==> src/rtl/synth_pkg.sv <==
// Shared synthesizer output-stage definitions: DAC frame geometry, offset-binary constant and serializer FSM states.
package synth_pkg;

    localparam int DAC_SAMPLE_W = 24;
    localparam int DAC_FRAME_W  = 24;
    localparam int DAC_DATA_W   = 16;
    localparam int DAC_BITCNT_W = $clog2(DAC_FRAME_W);

    localparam logic [7:0]            DAC_CTRL_BYTE = 8'h00;
    localparam logic [DAC_DATA_W-1:0] DAC_OFFSET    = 16'h8000;

    typedef enum logic [1:0] {
        DAC_IDLE,
        DAC_LOAD,
        DAC_SHIFT
    } dac_state_t;

    // Two's-complement to offset-binary: flipping the sign bit adds 32768.
    function automatic logic [DAC_DATA_W-1:0] to_offset_binary(input logic [DAC_DATA_W-1:0] v);
        return v ^ DAC_OFFSET;
    endfunction

endpackage

==> src/rtl/dac_sample_formatter.sv <==
// Converts the signed mixed sample to 16-bit offset-binary DAC data (window [SHIFT+15:SHIFT]).
// Optional clipping of out-of-range samples is enabled with the DAC_SATURATE_EN macro; otherwise overflow wraps.
module dac_sample_formatter
    import synth_pkg::*;
#(
    parameter int SHIFT = 3
) (
    input  logic signed [DAC_SAMPLE_W-1:0] i_sample,
    output logic        [DAC_DATA_W-1:0]   o_data
);

    logic signed [DAC_SAMPLE_W-1:0] w;

    assign w = i_sample >>> SHIFT;

`ifdef DAC_SATURATE_EN
    localparam logic signed [DAC_SAMPLE_W-1:0] W_MAX = 24'sd32767;
    localparam logic signed [DAC_SAMPLE_W-1:0] W_MIN = -24'sd32768;

    // NOTE: every output of a combinational block gets a default on entry so no path can infer a latch.
    always_comb begin
        o_data = to_offset_binary(w[DAC_DATA_W-1:0]);
        if (w > W_MAX) begin
            o_data = '1;
        end else if (w < W_MIN) begin
            o_data = '0;
        end
    end
`else
    logic unused_w_upper;

    assign o_data         = to_offset_binary(w[DAC_DATA_W-1:0]);
    assign unused_w_upper = ^w[DAC_SAMPLE_W-1:DAC_DATA_W];
`endif

endmodule

==> src/rtl/dac_frame_serializer.sv <==
// Sample-rate timebase plus SPI shifter feeding a DAC8551-style converter with {ctrl byte, 16-bit data} frames.
// Build option: DAC_SATURATE_EN (clip instead of wrap in dac_sample_formatter).
module dac_frame_serializer
    import synth_pkg::*;
#(
    parameter int CLK_DIV       = 2,
    parameter int SAMPLE_PERIOD = 1134,
    parameter int SHIFT         = 3
) (
    input  logic                           i_clk,
    input  logic                           i_reset,
    input  logic signed [DAC_SAMPLE_W-1:0] i_sample,
    output logic                           o_sample_strobe,
    output logic                           o_dac_sync_n,
    output logic                           o_dac_sclk,
    output logic                           o_dac_din,
    output logic                           o_busy
);

    localparam int TB_W = $clog2(SAMPLE_PERIOD);
    localparam int PH_W = (CLK_DIV > 1) ? $clog2(CLK_DIV) : 1;

    if (CLK_DIV < 1) begin : g_bad_clk_div
        $error("dac_frame_serializer: CLK_DIV must be >= 1");
    end
    if (SAMPLE_PERIOD < 48 * CLK_DIV + 4) begin : g_bad_period
        $error("dac_frame_serializer: SAMPLE_PERIOD too short for one frame");
    end
    if (SHIFT < 0 || SHIFT > 8) begin : g_bad_shift
        $error("dac_frame_serializer: SHIFT must be 0..8");
    end

    logic [TB_W-1:0]         tb_cnt;
    dac_state_t              state;
    logic [DAC_BITCNT_W-1:0] bit_cnt;
    logic [PH_W-1:0]         ph_cnt;
    logic signed [DAC_SAMPLE_W-1:0] sample_q;
    logic [DAC_FRAME_W-1:0]  frame_q;
    logic [DAC_DATA_W-1:0]   fmt_data;
    logic [DAC_FRAME_W-1:0]  frame_next;

    dac_sample_formatter #(
        .SHIFT (SHIFT)
    ) u_formatter (
        .i_sample (sample_q),
        .o_data   (fmt_data)
    );

    assign frame_next = {DAC_CTRL_BYTE, fmt_data};

    // Strobe is registered one count early so it is high exactly while tb_cnt == SAMPLE_PERIOD-1.
    // NOTE: state registers use non-blocking assignments so every flop samples pre-edge values.
    always_ff @(posedge i_clk) begin
        if (i_reset) begin
            tb_cnt          <= '0;
            o_sample_strobe <= 1'b0;
        end else begin
            tb_cnt          <= (tb_cnt == TB_W'(SAMPLE_PERIOD - 1)) ? '0 : tb_cnt + 1'b1;
            o_sample_strobe <= (tb_cnt == TB_W'(SAMPLE_PERIOD - 2));
        end
    end

    // NOTE: pure datapath registers carry no reset; the FSM guarantees they are written before being used.
    always_ff @(posedge i_clk) begin
        if (state == DAC_IDLE && o_sample_strobe) begin
            sample_q <= i_sample;
        end
        if (state == DAC_LOAD) begin
            frame_q <= frame_next;
        end
    end

    always_ff @(posedge i_clk) begin
        if (i_reset) begin
            state        <= DAC_IDLE;
            bit_cnt      <= '0;
            ph_cnt       <= '0;
            o_dac_sync_n <= 1'b1;
            o_dac_sclk   <= 1'b1;
            o_dac_din    <= 1'b0;
            o_busy       <= 1'b0;
        end else begin
            case (state)
                DAC_IDLE: begin
                    if (o_sample_strobe) begin
                        state <= DAC_LOAD;
                    end
                end

                DAC_LOAD: begin
                    state        <= DAC_SHIFT;
                    bit_cnt      <= DAC_BITCNT_W'(DAC_FRAME_W - 1);
                    ph_cnt       <= '0;
                    o_dac_sync_n <= 1'b0;
                    o_dac_sclk   <= 1'b1;
                    o_dac_din    <= frame_next[DAC_FRAME_W-1];
                    o_busy       <= 1'b1;
                end

                DAC_SHIFT: begin
                    if (ph_cnt == PH_W'(CLK_DIV - 1)) begin
                        ph_cnt <= '0;
                        if (o_dac_sclk) begin
                            o_dac_sclk <= 1'b0;
                        end else if (bit_cnt == '0) begin
                            state        <= DAC_IDLE;
                            o_dac_sync_n <= 1'b1;
                            o_dac_sclk   <= 1'b1;
                            o_dac_din    <= 1'b0;
                            o_busy       <= 1'b0;
                        end else begin
                            // Next bit is presented on the rising edge, leaving the whole low phase stable.
                            o_dac_sclk <= 1'b1;
                            bit_cnt    <= bit_cnt - 1'b1;
                            o_dac_din  <= frame_q[bit_cnt-1'b1];
                        end
                    end else begin
                        ph_cnt <= ph_cnt + 1'b1;
                    end
                end

                default: begin
                    state <= DAC_IDLE;
                end
            endcase
        end
    end

endmodule

==> config.mk <==
export PLATFORM = asap7
export DESIGN_NAME = dac_frame_serializer
export DESIGN_NICKNAME = d
export VERILOG_FILES = /design/src/rtl/synth_pkg.sv /design/src/rtl/dac_sample_formatter.sv /design/src/rtl/dac_frame_serializer.sv
export SDC_FILE = /design/constraint.sdc
export NUM_CORES = 1
export LEC_CHECK = 0
export ABC_AREA = 1
export BUFFER_PORTS_ARGS = -buffer_cell BUFx2_ASAP7_75t_R
export CORE_UTILIZATION = 30
export CORNER = TC
export CTS_CLUSTER_DIAMETER = 25
export CTS_CLUSTER_SIZE = 40
export DETAILED_ROUTE_END_ITERATION = 10
export GPL_ROUTABILITY_DRIVEN = 0
export HOLD_SLACK_MARGIN = 15.0
export PLACE_DENSITY = 0.56
export REMOVE_ABC_BUFFERS = 1
export SLEW_MARGIN = 20
export SYNTH_ARGS = -nofsm -noshare
export SYNTH_HDL_FRONTEND = slang
export SYNTH_SLANG_ARGS = --single-unit
==> constraint.sdc <==
# times in ps, capacitances in fF
create_clock -name i_clk -period 380 [get_ports i_clk]
set_input_delay 0 -clock i_clk [delete_from_list [all_inputs] [get_ports i_clk]]
set_output_delay 0 -clock i_clk [all_outputs]
set_load 0.5 [all_outputs]
# --- Word level (Yosys, flattened, before mapping) ---
# Cells that the tools add are included.
op_classes:
  bitwise_logic: 1
  n_lt_le_gt_ge: 1
  reduce_logical: 10
  add_sub_neg: 3
  muxes: 28
  eq_ne: 9
ops:
  columns: ["op", "count"]
  rows:
  - ["11-bit == test (second input constant)", 2]
  - ["5-bit two-way mux", 3]
  - ["1-bit two-way mux", 13]
  - ["4-bit AND reduction", 3]
  - ["11-bit by 1-bit adder with 11-bit output (second input constant)", 1]
  - ["2-bit inequality test (second input constant)", 5]
  - ["1-bit one-hot mux with 2 select lines", 5]
  - ["5-bit one-hot mux with 2 select lines", 1]
  - ["2-bit two-way mux", 4]
  - ["5-bit by 6-bit < comparator with 1-bit output (second input constant)", 1]
  - ["2-bit one-hot mux with 3 select lines", 1]
  - ["1-bit binary-select mux with 5-bit select", 1]
  - ["5-bit logical NOT", 1]
  - ["5-bit by 1-bit subtractor with 5-bit output (second input constant)", 1]
  - ["3-bit AND reduction", 1]
  - ["2-bit by 1-bit == test with 1-bit output (second input constant)", 1]
  - ["2-bit == test (second input constant)", 1]
  - ["2-bit logical NOT", 1]
  - ["2-bit AND reduction", 1]
  - ["2-bit nonzero test", 1]
  - ["2-bit OR reduction", 1]
  - ["1-bit adder (second input constant)", 1]
  - ["1-bit logical AND", 1]
  - ["1-bit NOT", 1]
word_totals:
  word_cells: 63
  output_inout_bits: 5
  reg_bits: 59
  in_bits: 26

# --- Depth between registers and ports, before layout ---
# Gate-level depths: netlist of the first run.
depth:
  ltp_word: 7
  mapped_depth: 9
  depth_no_buf: 8

# --- By module ---
# Synthesis of the first run repeated with hierarchy kept, for this count alone.
unflattened:
  cells_unflattened: 367
  hier_area_um2: 44.979
by_module_without_submodules:
  columns: ["mod", "cells_each", "area_each_um2", "instances", "seq_area_each_um2"]
  rows:
  - ["dac_frame_serializer", 351, 43.813, 1, 18.662]
  - ["dac_sample_formatter", 16, 1.166, 1, 0.000]

# --- Worst setup path after synthesis of the first run ---
# OpenSTA, ideal clock, no wires.
synth_timing:
  kind: "register to register"
  start: "reg tb_cnt[1]"
  end: "reg tb_cnt[9]"
  setup_time_ps: 20.4
  slack_ps: 138.4
  n_path_buf: 0
  arrival_time_ps: 221.2
  path_stages_with_launch: 8
  period_less_slack_ps: 241.6
  cell_sequence: "DFFHQNx1 > NOR2x2 > NAND2x1 > NOR2x1 > NAND2x2 > NOR2x1 > XOR2x2 > NOR2x1"
synth_via:
  elab_chain_cells: 2
  elab_cells_between_ends: 3
synth_lines:
  columns: ["element", "line", "rtl"]
  rows:
  - ["from (decl)", "dac_frame_serializer.sv:33", "logic [TB_W-1:0] tb_cnt;"]
  - ["from (signal assigned)", "dac_frame_serializer.sv:58", "tb_cnt <= (tb_cnt == TB_W'(SAMPLE_PERIOD - 1)) ? '0 : tb_cnt + 1'b1;"]
  - ["parallel branches: the longest is 2 deep, another holds 11-bit by 1-bit adder with 11-bit output", null, null]
# Parallel ways; which one is timed is not known.
# A chain may end at the register's enable or synchronous reset.

# --- Worst setup path in the final report of the first run ---
layout_timing:
  start: "reg bit_cnt[0]"
  end: "reg bit_cnt[3]"
layout_via:
  elab_chain_cells: 5
  elab_cells_between_ends: 8
layout_lines:
  columns: ["element", "line", "rtl"]
  rows:
  - ["from (decl)", "dac_frame_serializer.sv:35", "logic [DAC_BITCNT_W-1:0] bit_cnt;"]
  - ["from (signal assigned)", "dac_frame_serializer.sv:92", "bit_cnt <= DAC_BITCNT_W'(DAC_FRAME_W - 1);"]
  - ["from (signal assigned)", "dac_frame_serializer.sv:114", "bit_cnt <= bit_cnt - 1'b1;"]
  - ["5-bit by 1-bit subtractor with 5-bit output", "dac_frame_serializer.sv:114", null]
  - ["5-bit two-way mux", "dac_frame_serializer.sv:105", "end else if (bit_cnt == '0) begin"]
  - ["5-bit two-way mux", "dac_frame_serializer.sv:103", "if (o_dac_sclk) begin"]
  - ["5-bit two-way mux", "dac_frame_serializer.sv:101", "if (ph_cnt == PH_W'(CLK_DIV - 1)) begin"]
  - ["5-bit one-hot mux with 2 select lines", "dac_frame_serializer.sv:83", "case (state)"]
# Parallel ways exist; a longest one is shown, timed or not. The select of a mux whose other input is x is not followed.

==> impl_metrics.toml, run 1 <==
[outcome]
outcome = "finished, final reports clean"

[synthesis]
ys_seq_area_frac = 0.417
ys_ff_latch = 56
ys_types = 30
synthCells = 295
yosys_most_used_dff = "DFFHQNx1"
yosys_warnings = 1
async_flop_share = 0
syn_area_um2 = 39.1
syn_area_per_cell_um2 = 0.133

[timing]
period_minus_slack_ps = 283
finalCritPeriodShare = 0.744
hold_slack_ps = 27.5
rsz0062_at_grt = "false"
setup_tns_ps = 0
fmax_mhz = 3540
max_slew_margin = 0.564
finalClockSkew_ps = 4.53
setup_violations = 0
slew_viol_final = 0
hold_violations = 0
worst_pin_slew_ps = 140

[pwr]
p_clk_frac = 0.317
power.switching_w = 0.0000596
p_int_w = 0.000222
power_w = 0.000282
ir_worst_vdd_uv = 2220
swShare = 0.211
p_per_area_nw_per_um2 = 5890
p_comb_frac = 0.062
power_frac_seq = 0.621
power.leakage_nw = 43.9

[grt]
grt_overflow = 0
grt_pass1_wl_um = 994
grt_pass1_vias = 2506
grt_usage = 0.0415
grt_start_max_net_pins = 34

[route]
via_count = 2491
highest_layer = "M5"
wl_m4_um = 19
routedWlPerCell_um = 1.21
antenna_left = 0
drc = 0
wl_m3_um = 278
drt-m2-wl_um = 251
initialDrtViolationCount = 23
avgViaCountPerCell = 5.33
dr.pass1.iters = 4
drt-total-wl_um = 566

[worst_setup_path]
cp-startpoint = "bit_cnt[0]$_SDFFE_PP0P_"
cp_max_fo = 8
r2r_cells = 7
cp-end-kind = "register"
start_kind = "register"
rr_startpoint = "bit_cnt[0]$_SDFFE_PP0P_"
rr_endpoint = "bit_cnt[3]$_SDFFE_PP0P_"
required_ps = 432
crit_type = "register to register"
r2r_setup_slack_ps = 97
cp.arrival_ps = 334
crit_path_end = "bit_cnt[3]$_SDFFE_PP0P_"

[cells_and_area]
regArea_um2 = 16.3
fin_nets = 409
multiInputGateArea_um2 = 19.3
fillers = 642
drive_gt1_frac = 0.373
final_common_cell = "BUFx2"
syn_to_final_growth_pct = 22.2
final_util = 0.370
layout_common_cells = "BUFx2, DFFHQNx1, INVx1, NAND2x1, NOR2x1"
diodes = 0

[run]
cap_viol_max_count = 0

[floorplanning]
start_util = 0.303
io_pins = 31
rows = 42
die-area_um2 = 180
die_x_um = 13.4
core_area_um2 = 129
die_h_um = 13.4

[cts]
clkSlewWorstSetupHoldPaths_ps = 29
cts_setup_buffers = 0
cts_tree = "done"
numCtsBuffers = 5
cts_root_buffer = "BUFx4"
clock-sinks = 56
clkLatencyLatePin_ps = 59
cts_buffer_depth = 2
htreeDepth = 2

[hold_path]
min_path_type = "primary input to register"

[placed_design]
portBuffers = 22
hpwl_um = 393
[logic make-up (layout without fill, tap and decap cells)]
family | count (synthesis) | in the layout | share of synthesized area
AOI/OAI and AO/OA | 69 | 69 | 0.186
xor gates and xnor gates | 4 | 4 | 0.0164
buffers and inverters | 58 | 146 | 0.0894
DFF | 56 | 56 | 0.417
and+or+nand+nor | 108 | 108 | 0.291
[power by group through the flow]
stage               Clock [W]  Sequential [W]  Combinational (W)
floorplan                   0        0.000183         0.00000455
global placement            0        0.000183         0.00000844
detailed placement          0        0.000183         0.00000856
CTS                 0.0000926        0.000175          0.0000173
global route        0.0000967        0.000175          0.0000183
finish              0.0000894        0.000175          0.0000174
[synthesized netlist by cell type (all sizes together) (2+ instances only)]
cell    count  area share
XOR2        4       0.016
INV        46       0.054
AOI21      11       0.033
AND2        3      0.0067
AND4        2      0.0052
AOI22       4       0.015
BUF        12       0.035
OR3         3      0.0067
NAND2      41       0.099
AO21       21       0.047
OA21       21       0.055
NOR2       34       0.080
DFFHQN     56        0.42
OR4         2      0.0052
AND3        2      0.0045
NAND3      12       0.049
NOR3        7       0.029
OAI21      10       0.030
[worst max-delay path, cell delays in order, from the launching register on]
cell and delay (ps):
DFFHQNx1 93, NAND2x2 46, NOR2x1 20, AO21x2 36, NAND2x2 29, NAND3x1 16, AOI21x1 13, BUFx2 20
[worst min path at each step]
stage          cells after the start                      end    startpoint  slack, ps
5_1_grt                            6    sample_q[7]$_DFFE_PP_   i_sample[7]         25
2_1_floorplan                      1  bit_cnt[0]$_SDFFE_PP0P_       i_reset         -5
3_3_place_gp                       2    sample_q[6]$_DFFE_PP_   i_sample[6]         27
3_5_place_dp                       2    sample_q[6]$_DFFE_PP_   i_sample[6]         27
6_report                           6   sample_q[10]$_DFFE_PP_  i_sample[10]         28
4_1_cts                            6   sample_q[16]$_DFFE_PP_  i_sample[16]         25
[stage by stage]
stage	cell area [µm²]	instances	worst slack [ps]
floorplan	37.8	283	102
global placement	42.0	391	102
detailed placement	42.0	391	103
CTS	47.8	467	96.0
global route	47.8	467	85.1
finish	47.8	467	97.4
[flip-flops by register name, indices dropped and copies added, names as in the netlist]
register,flops
o_dac_din,1
bit_cnt,5
o_busy,1
o_dac_sclk,1
state,2
sample_q,16
o_dac_sync_n,1
ph_cnt,1
tb_cnt,11
frame_q,16
o_sample_strobe,1
[layer usage]
metal	global-route usage	vias up
M7	0	-
M6	0	0
M5	0.0153	0
M4	0.0129	17
M3	0.0865	44
M2	0.0870	1318
M1	-	1112
[what timing repair did]
action | 4_1_cts | 5_1_grt
hold buffers | 69 | 0
endpoints found under the hold margin | 27 | 0
gates resized for setup | 0 | 0
[cell type report]
cell class | count | share of cell area
clock buffers | 7 | 0.0165
inverters | 46 | 0.0445
multi-input cells | 181 | 0.404
flip-flops and latches | 56 | 0.341
well taps | 84 | 0.0512
repair buffers | 93 | 0.142
Note: power is estimated with default switching activity, not from simulation.
==> inputs of run 2 (changes only) <==
- ABC_AREA: 1 -> 0
- PLACE_DENSITY: 0.56 -> 0.57
- clock period: 380 -> 260 ps (I/O delays scaled with it)
==> impl_metrics.toml, run 2 <==
[route]
wl_m4_um = 24
antenna_left = 0
dr.pass1.iters = 3
drc = 0
avgViaCountPerCell = 5.47
drt-m2-wl_um = 268
via_count = 2428
drt-total-wl_um = 574
routedWlPerCell_um = 1.29
initialDrtViolationCount = 57
wl_m3_um = 271

[hold_path]
hp-start = "i_reset"
min_path_type = "primary input to register"
hold_depth = 5

[synthesis]
synthCells = 260
yosys.area.top_type = "DFFHQNx1"
synthAdderAreaFrac = 0
synth_top_area_frac = 0.468
synth_top_cells_by_area = "DFFHQNx1, AND3x1, NAND2x1"
synth_comb_area_leader = "simple AND/OR/NAND/NOR gates"
synth.top_cells.by_count = "DFFHQNx1, AND3x1, INVx1, NAND2x1, NOR2x1"
yosys_warnings = 1
synth-compound-area-share = 0.179
synth.most_common_cell = "DFFHQNx1"
yosys_most_used_dff = "DFFHQNx1"
synth-simple-area-share = 0.263
ys_seq_area_frac = 0.468
ys_ff_latch = 56
async_flop_share = 0
synth_xor_xnor_area_share = 0.0322
syn_area_per_cell_um2 = 0.134
ys_types = 25
syn_area_um2 = 34.9

[outcome]
outcome = "finished, final reports clean"

[cells_and_area]
fin_nets = 391
syn_to_final_growth_pct = 31.4
layout_common_cells = "BUFx2, DFFHQNx1, INVx1, NAND2x1, AND3x1"
finalNonFillerCells = 444
top_regs = "frame_q: 16 flops, sample_q: 16 flops, tb_cnt: 11 flops"
drive_gt1_frac = 0.432
final_common_cell = "BUFx2"
diodes = 0

[cts]
htreeDepth = 2
cts_buffer_depth = 2
ctsResizeCount = 0
clkSlewWorstSetupHoldPaths_ps = 32
cts_setup_buffers = 0
clock-sinks = 56
cts_tree = "done"
clkLatencyLatePin_ps = 60
numCtsBuffers = 5
cts_root_buffer = "BUFx4"

[timing]
setup_violations = 0
worst_pin_slew_ps = 80.3
period_minus_slack_ps = 253
finalCritPeriodShare = 0.972
fmax_mhz = 3960
max_slew_margin = 0.749
slew_viol_final = 0
hold_violations = 0
finalClockSkew_ps = 4.91
hold_slack_ps = 15.0
rsz0062_at_grt = "false"

[worst_setup_path]
required_ps = 308
r2r_cells = 5
cp_max_fo = 4
start_kind = "register"
cp-end-kind = "register"
rr_startpoint = "tb_cnt[4]$_SDFF_PP0_"
cp-startpoint = "tb_cnt[4]$_SDFF_PP0_"
r2r_setup_slack_ps = 7
crit_type = "register to register"
cp.arrival_ps = 301

[grt]
grt_usage = 0.0449
grt_pass1_vias = 2429
grt_start_max_net_pins = 34
grt_overflow = 0
grt_pass1_wl_um = 998

[pwr]
power_w = 0.000419
swShare = 0.216
p_clk_frac = 0.332
p_comb_frac = 0.062
ir_worst_vdd_uv = 2970
power_frac_seq = 0.607
p_per_area_nw_per_um2 = 9160
p_int_w = 0.000329
power.switching_w = 0.0000905
power.leakage_nw = 47.4

[run]
cap_viol_max_count = 0

[floorplanning]
die_h_um = 12.8
io_pins = 31
die-area_um2 = 163
start_util = 0.308
die_x_um = 12.8
core_area_um2 = 113
rows = 39

[placed_design]
hpwl_um = 394
dp_cells = 368
portBuffers = 22
==> run 2: metrics by stage <==
step           TNS (ps)  worst slack, ps  area, µm²   util
3_3_place_gp          0             7.50       39.7  0.351
3_5_place_dp          0             6.36       39.7  0.351
6_report              0             7.20       45.8  0.405
5_1_grt               0            0.430       45.8  0.405
2_1_floorplan     -1059            -50.5       33.9      -
4_1_cts               0             6.75       45.8  0.405
==> run 2: area by class of cell <==
type,instances,area (µm²)
fill,590,67.3
tap,78,2.27
multi-input combinational,167,16.5
clock inverter,1,0.321
timing repair buffer,111,8.51
sequential,56,16.3
inverter,24,1.06
clock buffer,7,0.787
==> run 2: path summary, 6_finish.rpt <==
path                        endpoint
max             tb_cnt[9]$_SDFF_PP0_
min          bit_cnt[3]$_SDFFE_PP0P_
min reg2reg     frame_q[9]$_DFFE_PP_
max reg2reg     tb_cnt[9]$_SDFF_PP0_
==> run 2: kinds of logic after synthesis <==
| family | count (synthesis) |
|---|---|
| xor+xnor | 7 |
| flops | 56 |
| simple gates | 102 |
| compound gates | 58 |
| buf+inv | 37 |
==> run 2: power groups by stage <==
stage,Clock (W),Sequential [W],Combinational [W]
final,0.000139,0.000254,0.0000258
after global routing,0.000148,0.000254,0.0000272
after CTS,0.000143,0.000254,0.0000257
after detailed placement,0,0.000266,0.0000130
after global placement,0,0.000266,0.0000130
after floorplan,0,0.000267,0.00000460
==> run 2: what timing repair did <==
item | CTS | global route
hold buffers | 68 | 0
endpoints found under the setup margin | 0 | 0
hold endpoints to repair | 36 | 0
==> run 2: worst max-delay path, cell delays in order, from the launching register on <==
cell	delay, ps
DFFHQNx1	57
OR5x1	53
OR3x1	34
OR3x1	41
XOR2x2	38
AND2x2	19
==> run 2: routing by layer <==
layer  part of all wire  GRT usage  vias to the layer above
M7                    0          0                        -
M1                    -          -                     1090
M2                 0.47      0.109                     1261
M3                 0.47     0.0878                       61
M6                    0          0                        0
M5                0.017     0.0113                        0
M4                0.042     0.0109                       16
==> inputs of run 3 (changes only) <==
- GPL_TIMING_DRIVEN: default -> 0
==> impl_metrics.toml, run 3 (same netlist as run 2, synthesis figures left out) <==
[worst_setup_path]
required_ps = 308
rr_endpoint = "tb_cnt[9]$_SDFF_PP0_"
cp_max_fo = 3
r2r_cells = 5
r2r_setup_slack_ps = 4
start_kind = "register"
cp.arrival_ps = 304
cp-startpoint = "tb_cnt[0]$_SDFF_PP0_"
rr_startpoint = "tb_cnt[0]$_SDFF_PP0_"
cp-end-kind = "register"
crit_type = "register to register"
crit_path_end = "tb_cnt[9]$_SDFF_PP0_"

[pwr]
p_per_area_nw_per_um2 = 8960
swShare = 0.220
power_frac_seq = 0.626
p_clk_frac = 0.306
ir_worst_vdd_uv = 3420
power.switching_w = 0.0000897
power.leakage_nw = 46.7
power_w = 0.000407
p_int_w = 0.000317
p_comb_frac = 0.069

[cells_and_area]
top_regs = "frame_q: 16 flops, sample_q: 16 flops, tb_cnt: 11 flops"
diodes = 0
drive_gt1_frac = 0.442
syn_to_final_growth_pct = 30.2
final_common_cell = "BUFx2"
finalNonFillerCells = 440
postLayoutCellArea_um2 = 45.4
fin_nets = 388
layout_common_cells = "BUFx2, DFFHQNx1, INVx1, NAND2x1, AND3x1"

[floorplanning]
core_area_um2 = 113
die-area_um2 = 163
rows = 39
die_h_um = 12.8
io_pins = 31
start_util = 0.308
die_x_um = 12.8

[cts]
clkSlewWorstSetupHoldPaths_ps = 30
clock-sinks = 56
numCtsBuffers = 5
cts_tree = "done"
clkLatencyLatePin_ps = 59
cts_root_buffer = "BUFx4"
htreeDepth = 2
cts_buffer_depth = 2

[timing]
slew_viol_final = 0
hold_violations = 0
period_minus_slack_ps = 256
fmax_mhz = 3900
finalCritPeriodShare = 0.985
rsz0062_at_grt = "true"
worst_pin_slew_ps = 101
hold_slack_ps = 24.0
setup_violations = 0
setup_tns_ps = 0
finalClockSkew_ps = 4.42
max_slew_margin = 0.684

[route]
dr.pass1.iters = 3
avgViaCountPerCell = 5.60
antenna_left = 0
via_count = 2466
drc = 0
routedWlPerCell_um = 1.38
initialDrtViolationCount = 58
drt-total-wl_um = 605

[placed_design]
portBuffers = 22
hpwl_um = 369
place_area_um2 = 38.1
dp_cells = 349

[run]
cap_viol_max_count = 0

[hold_path]
min_path_type = "primary input to register"
hp-start = "i_sample[10]"

[grt]
grt_usage = 0.0473
grt_start_max_net_pins = 20
grt_pass1_vias = 2432
grt_pass1_wl_um = 1030
grt_overflow = 0

[outcome]
outcome = "finished, final reports clean"
-- run 3: worst max-delay path, stage by stage, from the launching register on --
cell	delay (ps)
DFFHQNx1	59
OR5x1	53
OR3x1	35
OR3x1	39
XOR2x2	38
AND2x2	19
-- run 3: cell type report --
| cell class | instances | area [µm²] |
|---|---|---|
| Clock buffer | 6 | 0.627 |
| Clock inverter | 1 | 0.102 |
| Fill cell | 572 | 67.7 |
| Inverter | 24 | 1.08 |
| Multi-Input combinational cell | 167 | 16.6 |
| Sequential cell | 56 | 16.4 |
| Tap cell | 78 | 2.27 |
| Timing Repair Buffer | 108 | 8.35 |
-- run 3: metal layers --
metal  GRT usage  vias to the layer above  wire length, µm
M7             0                        -                0
M6             0                        0                0
M5        0.0153                        0               16
M4        0.0148                       19               25
M3        0.0925                       56              285
M2         0.109                     1308              278
M1             -                     1083                -
-- run 3: power groups by stage --
| stage | sequential [W] | clock (W) | combinational [W] |
|---|---|---|---|
| 5_1_grt | 0.000255 | 0.000135 | 0.0000294 |
| 6_report | 0.000255 | 0.000124 | 0.0000279 |
| 4_1_cts | 0.000255 | 0.000128 | 0.0000276 |
| 3_5_place_dp | 0.000267 | 0 | 0.0000101 |
| 3_3_place_gp | 0.000267 | 0 | 0.0000100 |
| 2_1_floorplan | 0.000267 | 0 | 0.00000460 |
-- run 3: metrics by stage --
stage,utilization,setup slack [ps]
global placement,0.334,-89.1
detailed placement,0.337,-75.3
global route,0.401,-2.01
CTS,0.401,3.61
floorplan,-,-50.5
finish,0.401,3.84
-- run 3: worst min path at each step --
stage,cells after the start,endpoint
finish,6,sample_q[10]$_DFFE_PP_
global route,6,sample_q[10]$_DFFE_PP_
CTS,6,sample_q[3]$_DFFE_PP_
detailed placement,2,sample_q[10]$_DFFE_PP_
global placement,2,sample_q[10]$_DFFE_PP_
floorplan,1,state[1]$_SDFFE_PP0P_
-- run 3: repair_timing --
item,CTS,global route
hold endpoints to repair,36,0
pin swaps,4,1
cloned,0,0
hold buffers,69,0
resized for setup,7,0
endpoints found under the setup margin,37,5
setup buffers,14,1
